### config.mk
export PLATFORM = asap7
export DESIGN_NAME = bus_master
export DESIGN_NICKNAME = d
export VERILOG_FILES = /design/src/rtl/bus_master_pkg.sv /design/src/rtl/bus_master.sv
export SDC_FILE = /design/constraint.sdc
export NUM_CORES = 1
export LEC_CHECK = 0
export BUFFER_PORTS_ARGS = -buffer_cell BUFx3_ASAP7_75t_R
export CAP_MARGIN = 0
export CORE_MARGIN = 2
export CORE_UTILIZATION = 28
export CORNER = BC
export CTS_CLUSTER_DIAMETER = 10
export DETAILED_ROUTE_END_ITERATION = 16
export GPL_TIMING_DRIVEN = 0
export PLACE_DENSITY_LB_ADDON = 0.3
export SKIP_CTS_REPAIR_TIMING = 1
export SKIP_LAST_GASP = 1
export SLEW_MARGIN = 20
export SYNTH_ARGS = -nofsm -noshare
export SYNTH_HDL_FRONTEND = slang
export SYNTH_SLANG_ARGS = --single-unit
### constraint.sdc
# times in ps, capacitances in fF
create_clock -name clk -period 190 [get_ports clk]
set_input_delay 28.5 -clock clk [delete_from_list [all_inputs] [get_ports clk]]
set_output_delay 28.5 -clock clk [all_outputs]
set_load 2 [all_outputs]
### src/rtl/bus_master_pkg.sv
// Shared constants for the single-outstanding STB/ACK bus initiator.
package bus_master_pkg;

    localparam int unsigned BUS_W = 32;

    localparam logic [BUS_W-1:0] ERR_DATA_DEFAULT = 32'hFFFF_FFFF;

    localparam logic [0:0] ST_IDLE = 1'b0;
    localparam logic [0:0] ST_BUS  = 1'b1;

endpackage

### src/rtl/bus_master.sv
// Single-outstanding STB/ACK bus initiator with per-cycle timeout.
// Latency 2+N cycles (N wait states), 1+TIMEOUT on timeout; req ignored while busy.
module bus_master
    import bus_master_pkg::*;
#(
    parameter int unsigned        TIMEOUT  = 255,
    parameter logic [BUS_W-1:0]   ERR_DATA = ERR_DATA_DEFAULT
) (
    input  logic             clk,
    input  logic             reset,
    input  logic             req,
    input  logic             we,
    input  logic [BUS_W-1:0] addr,
    input  logic [BUS_W-1:0] wdata,
    output logic             busy,
    output logic             done,
    output logic             err,
    output logic [BUS_W-1:0] rdata,
    output logic             STB,
    output logic             WE,
    output logic [BUS_W-1:0] ADR_O,
    output logic [BUS_W-1:0] DAT_O,
    input  logic [BUS_W-1:0] DAT_I,
    input  logic             ACK
);

    localparam logic [7:0] LAST_CNT = 8'(TIMEOUT - 1);

    logic [0:0]       state_q, state_d;
    logic [7:0]       cnt_q, cnt_d;
    logic             we_q, we_d;
    logic [BUS_W-1:0] adr_q, adr_d;
    logic [BUS_W-1:0] dat_q, dat_d;
    logic [BUS_W-1:0] rdata_q, rdata_d;
    logic             done_q, done_d;
    logic             err_q, err_d;

    always_comb begin
        state_d = state_q;
        cnt_d   = cnt_q;
        we_d    = we_q;
        adr_d   = adr_q;
        dat_d   = dat_q;
        rdata_d = rdata_q;
        done_d  = 1'b0;
        err_d   = 1'b0;
        case (state_q)
            ST_IDLE: begin
                if (req) begin
                    state_d = ST_BUS;
                    we_d    = we;
                    adr_d   = addr;
                    dat_d   = wdata;
                    cnt_d   = 8'd0;
                end
            end
            default: begin
                // ACK is checked first so an ack on the last permitted cycle wins
                if (ACK) begin
                    state_d = ST_IDLE;
                    done_d  = 1'b1;
                    if (!we_q) rdata_d = DAT_I;
                end else if (cnt_q == LAST_CNT) begin
                    state_d = ST_IDLE;
                    done_d  = 1'b1;
                    err_d   = 1'b1;
                    if (!we_q) rdata_d = ERR_DATA;
                end else begin
                    cnt_d = cnt_q + 8'd1;
                end
            end
        endcase
    end

    always_ff @(posedge clk) begin
        if (reset) begin
            state_q <= ST_IDLE;
            cnt_q   <= 8'd0;
            we_q    <= 1'b0;
            adr_q   <= '0;
            dat_q   <= '0;
            rdata_q <= '0;
            done_q  <= 1'b0;
            err_q   <= 1'b0;
        end else begin
            state_q <= state_d;
            cnt_q   <= cnt_d;
            we_q    <= we_d;
            adr_q   <= adr_d;
            dat_q   <= dat_d;
            rdata_q <= rdata_d;
            done_q  <= done_d;
            err_q   <= err_d;
        end
    end

    assign busy  = (state_q == ST_BUS);
    assign STB   = (state_q == ST_BUS);
    assign WE    = we_q;
    assign ADR_O = adr_q;
    assign DAT_O = dat_q;
    assign rdata = rdata_q;
    assign done  = done_q;
    assign err   = err_q;

endmodule

Yosys cells after proc, flatten, opt, wreduce, memory -nomap -nowiden
Index checks and enable logic that the tools add are counted.
Cells by class
  mux-type cells: 14
  bitwise logic cells: 2
  $add $sub $neg: 1
  equal/unequal tests: 3
  reductions and logical operators: 7
Operators by type and width (count)
  $mux 32: 4
  $mux 8: 4
  $add 8x1->8 const B: 1
  $eq 8x8->1 const B: 1
  $mux 1: 6
  $reduce_and 3->1: 2
  $ne 2x2->1 const B: 2
  $reduce_bool 2->1: 2
  $reduce_or 3->1: 1
  $not 1->1: 2
  $reduce_and 2->1: 1
  $reduce_or 2->1: 1
Word-level totals
  logic and storage cells: 35
  output and inout port bits: 101
  bits in registers: 108
  input bits: 101

Longest topological paths before layout
Gate-level depths: netlist of run 1.
  depth after elaboration: 4
  mapped depth: 6
  mapped depth without buffers: 4

Worst setup path after synthesis of run 1
Ideal clock, no wire load.
  kind: register -> register
  start: reg cnt_q[3]
  end: reg rdata_q[10], in the netlist rdata[10]
  path buffers: 1
  stages on the path, launching flop included: 6
  clock period less this slack: 157.8 ps
  data required time: 177.1 ps
  path slack: 32.2 ps
  arrival: 144.8 ps
  library setup time: 12.9 ps
  cell sequence: DFFHQNx1 -> NOR2x1 -> AND5x2 -> OAI21x1 -> BUFx6f -> AOI221x1
On the way
  word-level cells in the longest chain between the ends: 3
Ends and longest elaborated chain
  start, declared: line bus_master.sv:30  | logic [7:0] cnt_q, cnt_d;
  start signal, assigned: line bus_master.sv:87  | cnt_q <= cnt_d;
  $eq 8x8->1: line bus_master.sv:63  | end else if (cnt_q == LAST_CNT) begin
  $reduce_bool 2->1 (no source line)
  $reduce_and 3->1 (no source line)
  end signal, assigned: line bus_master.sv:91  | rdata_q <= rdata_d;
  end, declared: line bus_master.sv:34  | logic [BUS_W-1:0] rdata_q, rdata_d;
Every way passes these cells.
A chain may end at the register's enable or synchronous reset.

Worst setup path in the final report of run 1
  start: reg cnt_q[4]
  end: reg rdata_q[26], in the netlist rdata[26]
The elaborated chain is that of the path after synthesis.

==> impl_metrics.csv, run 1 <==
group,metric,value,unit
run_status,outcome,"finished, final reports clean",
synth,synth-warning-count,1,
place,hpwlAfterDp,1.36,mm
grt,gr-usage-m3,9.36,%
final_layout,final_area,93.7,um2
drt,m3_length,726,um
synth,synthAdderAreaFrac,0,%
synth,post_synth_most_frequent_cells,"138 x INVx1, 108 x DFFHQNx1, 67 x OR2x2, 66 x OA211x2, 32 x AOI221x1",
synth,ys_top_cells_by_area,"DFFHQNx1 48%, OA211x2 12%, AOI221x1 10%",
grt,grt_max_degree,18,
timing,fmax,5640,MHz
drt,drt-total-wl,1.78,mm
drt,drtIter0Drc,79,
die,die_w,19.3,um
final_layout,area_growth,43.3,%
power,power.total,2.06,mW
synth,avgSynthCellArea,0.133,um2
drt,via_per_inst,5.80,
drt,antenna_left,0,
critical_path,crit_fanout,10,
hold_path,hold_path_class,"in2reg",
die,rows,56,
cts,cts.sinks,108,
cts,clock_latency,51,ps
synth,synth_seq_cells,108,
synth,ys_seq_area_share,48.1,%
drt,vias,5124,
die,start_util,28.4,%
grt,use_m4,2.80,%
synth,synth_most_common_cell,"INVx1",
drt,drc,0,
synth,synth_cells,493,
grt,grt_use_total,5.51,%
timing,fin_skew,3.63,ps
grt,grt_pass1_wl,2.56,mm
synth,synth_nets,594,
power,powerDensity,22000,nW/um2
final_layout,fin_nets,867,
critical_path,criticalPathCategory,"reg2reg",
drt,first_pass_iters,3,
die,ios,202,
synth,synth.largest_area_cell,"DFFHQNx1",
timing,hold_ws,2.88,ps
cts,cts_inserted_buffers,9,
timing,finalCritPeriodShare,93.3,%
synth,synth_comb_area_leader,"compound AO/OA/AOI/OAI gates",
cts,path_clk_slew,23,ps
drt,routed-wl-m4,172,um
synth,ys_types,23,
drt,wire_per_inst,2.01,um
synth,synth_ff_type,"DFFHQNx1",
critical_path,endpoint_kind,"register",
drt,wl_m2,694,um
timing,tightest_slew,49.4,ps
critical_path,cp_data_arrival_time,215,ps
critical_path,start_kind,"register",
synth,synth-simple-area-share,14.3,%
timing,setup_viol,0,
final_layout,n_antenna_cell,0,
grt,grt-ovfl-total,0,
timing,drv_slew,0,
die,core,230,um2
synth,synth_area,65.4,um2
grt,grt_util_m2,11.6,%
die,dieArea,372,um2
cts,cts_tree,"done",
place,place_area,86.2,um2
place,numPortBuffers,200,
final_layout,layout-drive-gt1-share,59.3,%
final_layout,nFillCells,1121,
power,p_leak,58.7,nW
timing,hold_viol_final,0,
synth,yosysTopAreaCellShare,48.1,%
cts,ctsHtreeMaxLevel,3,
cts,clockRootBuffer,"BUFx4",
synth,synth_xor_area_share,0,%
critical_path,worstPathRequired,228,ps
grt,grt_pass1_vias,4649,
synth,synth-compound-area-share,24.1,%
place,routabilityCongestion,0.538,
grt,grt-busiest-layer,"M2",
run,drv_cap,0,
synth,async_flop_share,0,%
die,die_height,19.3,um
timing,rsz0062_at_grt,"no",
timing,maxSlewHeadroom,84.6,%
power,max-vdd-ir-drop,0.00619,V
cts,clk_path_buf_depth,2,
timing,min_period,177,ps
## flip-flops by register name (all words and copies together), names as in the netlist
name and cells:
rdata 32, ADR_O 32, DAT_O 32, cnt_q 8
STB 1, WE 1, err 1, done 1
## area by class of cell
type / count / area [um2] / share of cell area [%]
clock buffer: 15 / 2.61 / 2.78
tap: 112 / 3.27 / 3.48
multi-input combinational: 214 / 25.2 / 26.8
buffer: 33 / 2.74 / 2.92
clock inverter: 1 / 0.321 / 0.342
inverter: 138 / 6.04 / 6.44
sequential: 108 / 31.5 / 33.6
timing repair buffer: 262 / 22.1 / 23.6
## worst max-delay path, stage by stage, from the launching register on
cell and delay, ps:
DFFHQNx1 54, NOR2x1 13, AND5x2 35, OAI21x1 21, BUFx6f 23, AOI221x1 13
## logic make-up (layout without fill, tap and decap cells)
group	after synthesis	in the layout
buffers and inverters	171	449
AOI/OAI and AO/OA	111	111
DFF	108	108
and+or+nand+nor	103	103
## through the flow
stage	std cells	setup slack (ps)	TNS (ps)	utilization [%]
finish	883	12.8	0	40.7
global route	883	9.02	0	40.7
CTS	821	-2.39	-2.39	38.7
detailed placement	805	7.39	0	37.4
global placement	805	8.19	0	37.4
floorplan	493	32.2	0	-
## per-layer routing
metal | part of all wire [%] | vias to the layer above
M1 | - | 2127
M2 | 39 | 2578
M3 | 41 | 285
M4 | 9.7 | 134
M5 | 10 | 0
M6 | 0 | 0
M7 | 0 | -
## where the power goes
part	switching, mW	internal (mW)	leakage (nW)
combinational	0.181	0.246	38.7
sequential	0.0236	0.926	17.5
clock	0.304	0.377	2.46
total	0.508	1.55	58.7
## path summary, 6_finish.rpt
kind | depth (start not counted) | from | slack [ps] | end
min reg2reg | 1 | rdata[1]$_SDFFE_PP0P_ | 43 | rdata[1]$_SDFFE_PP0P_
max reg2reg | 5 | cnt_q[4]$_SDFFE_PP0P_ | 13 | rdata[26]$_SDFFE_PP0P_
min | 4 | DAT_I[28] | 3 | rdata[28]$_SDFFE_PP0P_
max | 5 | cnt_q[4]$_SDFFE_PP0P_ | 13 | rdata[26]$_SDFFE_PP0P_
## cells in the final DEF, fill, tap and decap left out, types with 3 or more instances in the layout
master,n
AND2x2,3
AND3x1,7
AOI21x1,3
AOI221x1,32
BUFx2,88
BUFx24,3
BUFx3,204
BUFx4,9
BUFx6f,5
DFFHQNx1,107
INVx1,138
NAND2x1,6
NOR2x1,8
OA211x2,66
OA21x2,5
OAI21x1,3
OR2x2,67
OR3x1,5
OR4x1,3
No activity file was read; power rests on OpenSTA's default activity.
==> run 2: changes to the inputs <==
- CORE_UTILIZATION: 28 -> 50
==> impl_metrics.csv, run 2 (same netlist as run 1, synthesis figures left out) <==
group,metric,value,unit
grt,grt_pass1_vias,4963,
drt,drt-total-wl,1.72,mm
drt,drc,0,
die,dieArea,238,um2
timing,finalCritPeriodShare,96.4,%
cts,ctsHtreeMaxLevel,3,
cts,path_clk_slew,20,ps
final_layout,final_area,89.5,um2
critical_path,cp_data_arrival_time,155,ps
cts,cts_tree,"done",
place,hpwlAfterDp,1.37,mm
die,ios,202,
critical_path,endpoint_kind,"primary output",
final_layout,layout-drive-gt1-share,57.7,%
power,switchingPower,0.469,mW
drt,wire_per_inst,2.08,um
power,p_clk_share,24.8,%
critical_path,start_kind,"register",
place,place_area,85.3,um2
grt,grt_pass1_wl,2.58,mm
die,core,126,um2
timing,rsz0062_at_grt,"no",
timing,tns,0,ps
drt,drtIter0Drc,134,
timing,setup_viol,0,
die,start_util,52.1,%
timing,maxSlewHeadroom,84.1,%
final_layout,multiInputGateArea,25.2,um2
final_layout,nFillCells,634,
power,max-vdd-ir-drop,0.00686,V
timing,drv_slew,0,
final_layout,fin_nets,841,
die,die_height,15.4,um
timing,tightest_slew,51.0,ps
drt,first_pass_iters,4,
final_layout,regArea,31.5,um2
grt,grt_max_degree,16,
grt,grt-ovfl-total,0,
cts,clock_latency,48,ps
final_layout,n_antenna_cell,0,
critical_path,crit_fanout,6,
drt,via_per_inst,6.28,
cts,clockRootBuffer,"BUFx4",
final_layout,layout_commonest_cell,"BUFx3",
die,rows,41,
timing,fin_skew,3.00,ps
timing,min_period,183,ps
drt,vias,5197,
run,drv_cap,0,
final_layout,area_growth,36.8,%
critical_path,criticalPathCategory,"reg2out",
power,swShare,25.8,%
power,pwr-share-comb,22.9,%
timing,hold_viol_final,0,
power,internal_power,1.35,mW
critical_path,worstPathRequired,162,ps
power,p_leak,56.0,nW
run_status,outcome,"finished, final reports clean",
drt,antenna_left,0,
final_layout,mostFrequentLayoutCells,"203 x BUFx3, 138 x INVx1, 108 x DFFHQNx1",
hold_path,hold_path_class,"in2reg",
die,die_w,15.4,um
cts,cts_inserted_buffers,9,
place,numPortBuffers,200,
place,routabilityCongestion,0.564,
timing,fmax,5460,MHz
grt,grt_use_total,8.43,%
power,p_seq_share,52.4,%
power,powerDensity,20300,nW/um2
cts,clk_path_buf_depth,2,
cts,cts.sinks,108,
run 2: changes by cell type in the layout (fill, tap and decap cells not counted), sizes merged:
cell | before | now
BUF | 310 | 284
CKINVDC | 1 | 0
INV | 138 | 139
run 2: area by class of cell:
class                   count  area share [%]
plain buffers              33            3.06
well taps                  82            2.67
multi-input cells         214            28.1
repair buffers            236            22.5
clock buffers              15            1.69
clock inverters             1          0.0814
inverters                 138            6.74
flip-flops and latches    108            35.2
run 2: through the flow:
stage	setup WS, ps	utilization (%)	std cells	hold slack [ps]	total power [mW]
final	6.87	71.3	827	3.46	1.82
after global routing	0.644	71.3	827	0.809	1.87
after CTS	5.21	69.2	791	-9.50	1.81
after detailed placement	14.8	68.0	775	41.6	1.38
after global placement	15.9	68.0	775	42.0	1.38
after floorplan	32.2	-	493	33.4	1.20
run 2: power by group through the flow:
stage	Clock, mW	Combinational (mW)	Sequential [mW]
2_1_floorplan	0	0.223	0.981
3_3_place_gp	0	0.396	0.983
3_5_place_dp	0	0.400	0.984
4_1_cts	0.456	0.402	0.951
5_1_grt	0.478	0.435	0.953
6_report	0.450	0.415	0.951
run 2: layer usage:
metal | vias up | global-route usage, % | wire, um
M1 | 2075 | - | -
M2 | 2649 | 16.3 | 611
M3 | 330 | 15.8 | 782
M4 | 139 | 3.58 | 151
M5 | 4 | 5.99 | 172
M6 | 0 | 0 | 0
M7 | - | 0 | 0
run 2: critical path, stage by stage (launching register included):
cell	delay, ps
DFFHQNx1	54
INVx1	20
BUFx2	18
BUFx3	14
run 2: path summary, 6_finish.rpt:
check	from	end	slack [ps]	cells past startpoint
setup / recovery	STB$_SDFF_PP0_	busy	7	3
hold / removal	ACK	done$_SDFF_PP0_	3	2
setup reg to reg	cnt_q[4]$_SDFFE_PP0P_	rdata[24]$_SDFFE_PP0P_	15	5
hold reg to reg	rdata[6]$_SDFFE_PP0P_	rdata[6]$_SDFFE_PP0P_	43	1
==> run 3: changes to the inputs <==
- ABC_AREA: default -> 1
- CORE_UTILIZATION: 50 -> 51
==> impl_metrics.csv, run 3 <==
group,metric,value,unit
run_status,outcome,"finished, final reports clean",
grt,grt_pass1_vias,5201,
synth,synth.largest_area_cell,"DFFHQNx1",
cts,cts_tree,"done",
critical_path,crit_buf_inv,3,
die,core,132,um2
final_layout,mostFrequentLayoutCells,"209 x BUFx3, 130 x OA21x2, 129 x BUFx2",
drt,routed-wl-m4,209,um
power,power.total,1.98,mW
place,routabilityCongestion,0.560,
synth,synthAdderAreaFrac,0,%
synth,ys_top_cells_by_area,"DFFHQNx1 45%, OA21x2 19%, AOI21x1 7.0%",
final_layout,layout-drive-gt1-share,59.0,%
power,max-vdd-ir-drop,0.00651,V
final_layout,multiInputGateArea,29.1,um2
drt,top_layer,"M5",
timing,drv_slew,0,
drt,vias,5946,
drt,via_per_inst,6.27,
final_layout,regArea,31.5,um2
timing,min_period,180,ps
cts,cts.sinks,108,
die,die_w,15.7,um
drt,drt-total-wl,1.95,mm
hold_path,hold_path_class,"in2reg",
synth,yosysTopAreaCellShare,45.2,%
grt,grt_use_total,8.63,%
die,dieArea,246,um2
critical_path,cp_top_family,"buffers and inverters",
critical_path,slowest_stage,"DFFHQNx1",
critical_path,slowest_delay,40,ps
timing,rsz0062_at_grt,"no",
timing,finalCritPeriodShare,94.8,%
drt,wire_per_inst,2.06,um
critical_path,crit_start,"WE$_SDFFE_PP0P_",
synth,synth_nets,646,
final_layout,n_antenna_cell,0,
critical_path,criticalPathCategory,"reg2out",
cts,clk_path_buf_depth,2,
die,start_util,52.9,%
synth,synth_cells,545,
drt,first_pass_iters,4,
final_layout,fin_nets,960,
drt,drtIter0Drc,118,
critical_path,crit_end,"WE",
cts,cts_inserted_buffers,9,
synth,async_flop_share,0,%
grt,grt_max_degree,18,
synth,ys_types,23,
drt,antenna_left,0,
drt,m3_length,949,um
synth,synth_seq_cells,108,
critical_path,worstPathRequired,162,ps
critical_path,r2r_cells,8,
synth,synth_ff_type,"DFFHQNx1",
timing,tightest_slew,62.4,ps
power,p_leak,62.6,nW
critical_path,start_kind,"register",
timing,hold_viol_final,0,
critical_path,crit_cells,3,
final_layout,layout_commonest_cell,"BUFx3",
critical_path,r2r_slack,14,ps
synth,synth-simple-area-share,13.9,%
drt,drc,0,
synth,ys_seq_area_share,45.2,%
synth,synth_comb_area_leader,"compound AO/OA/AOI/OAI gates",
timing,setup_ws,9.89,ps
synth,synth-compound-area-share,27.1,%
die,ios,202,
synth,synth_xor_area_share,0.691,%
final_layout,area_growth,42.1,%
timing,tns,0,ps
timing,hold_ws,1.71,ps
critical_path,r2r-start,"cnt_q[1]$_SDFFE_PP0P_",
run,drv_cap,0,
critical_path,endpoint_kind,"primary output",
grt,grt-ovfl-total,0,
place,hpwlAfterDp,1.46,mm
die,rows,42,
timing,setup_viol,0,
critical_path,reg2reg_to,"rdata[17]$_SDFFE_PP0P_",
critical_path,crit_fanout,10,
place,place_ws,13.2,ps
synth,synth_area,69.6,um2
synth,post_synth_most_frequent_cells,"130 x OA21x2, 108 x DFFHQNx1, 108 x INVx1, 45 x NAND2x1, 42 x AOI21x1",
timing,fmax,5550,MHz
synth,synth-warning-count,1,
cts,clock_latency,50,ps
hold_path,holdPathStages,3,
final_layout,nFillCells,600,
cts,ctsHtreeMaxLevel,3,
cts,clockRootBuffer,"BUFx4",
grt,grt_pass1_wl,2.70,mm
place,numPortBuffers,200,
drt,wl_m2,626,um
die,die_height,15.7,um
critical_path,worstPathCellList,"INVx2 -> BUFx2 -> BUFx3",
cts,path_clk_slew,24,ps
timing,fin_skew,3.12,ps
synth,avgSynthCellArea,0.128,um2
power,powerDensity,20000,nW/um2
timing,maxSlewHeadroom,80.5,%
synth,synth_most_common_cell,"OA21x2",
critical_path,cp_data_arrival_time,152,ps
[run 3: changes by cell type after synthesis, moves of 6 or more]
cell,previous run,this run
OA211x2,66,0
AOI21x1,3,42
INVx1,138,108
NAND2x1,6,45
OR4x1,3,32
AOI221x1,32,0
BUFx3,3,9
OR2x2,67,0
OA21x2,5,130
[run 3: worst min-delay path by stage]
stage | startpoint | to
after floorplan | wdata[31] | DAT_O[31]$_SDFFE_PP0P_
after global placement | rdata[4]$_SDFFE_PP0P_ | rdata[4]$_SDFFE_PP0P_
after detailed placement | rdata[7]$_SDFFE_PP0P_ | rdata[7]$_SDFFE_PP0P_
after CTS | reset | cnt_q[7]$_SDFFE_PP0P_
after global routing | addr[29] | ADR_O[29]$_SDFFE_PP0P_
final | addr[26] | ADR_O[26]$_SDFFE_PP0P_
[run 3: stage by stage]
step | utilization (%) | cell area, um2 | cells
2_1_floorplan | - | 69.6 | 545
3_3_place_gp | 68.0 | 89.6 | 829
3_5_place_dp | 68.0 | 89.6 | 829
4_1_cts | 69.4 | 91.4 | 845
5_1_grt | 75.1 | 98.9 | 948
6_report | 75.1 | 98.9 | 948
[run 3: cell type report]
| type | count | share of cell area (%) |
|---|---|---|
| Buffer | 41 | 3.95 |
| Clock buffer | 12 | 1.52 |
| Clock inverter | 4 | 0.354 |
| Inverter | 114 | 5.20 |
| Multi-Input combinational cell | 282 | 29.4 |
| Sequential cell | 108 | 31.8 |
| Tap cell | 84 | 2.48 |
| Timing Repair Buffer | 303 | 25.3 |
[run 3: kinds of logic (layout without fill, tap and decap cells)]
family / after synthesis / after routing
AOI/OAI and AO/OA: 179 / 179
xor gates and xnor gates: 3 / 3
buffers and inverters: 155 / 474
DFF: 108 / 108
and+or+nand+nor: 100 / 100
[run 3: per-layer routing]
metal	vias to the layer above	GRT usage, %
M7	-	0
M6	0	0
M3	393	16.7
M1	2360	-
M5	0	5.28
M4	147	4.27
M2	3046	16.3
[run 3: power by group]
part	internal, mW	total [mW]	switching [mW]
registers	0.926	0.951	0.0256
logic	0.291	0.521	0.231
clock network	0.213	0.511	0.298
total	1.43	1.98	0.554
[run 3: worst reg2reg max path: stages (launching register included)]
cell	delay, ps
DFFHQNx1	56
INVx4	14
NAND2x2	9
NOR2x2	8
AOI21x1	11
OR3x1	23
BUFx6f	17
BUFx12f	18
AOI21x1	11
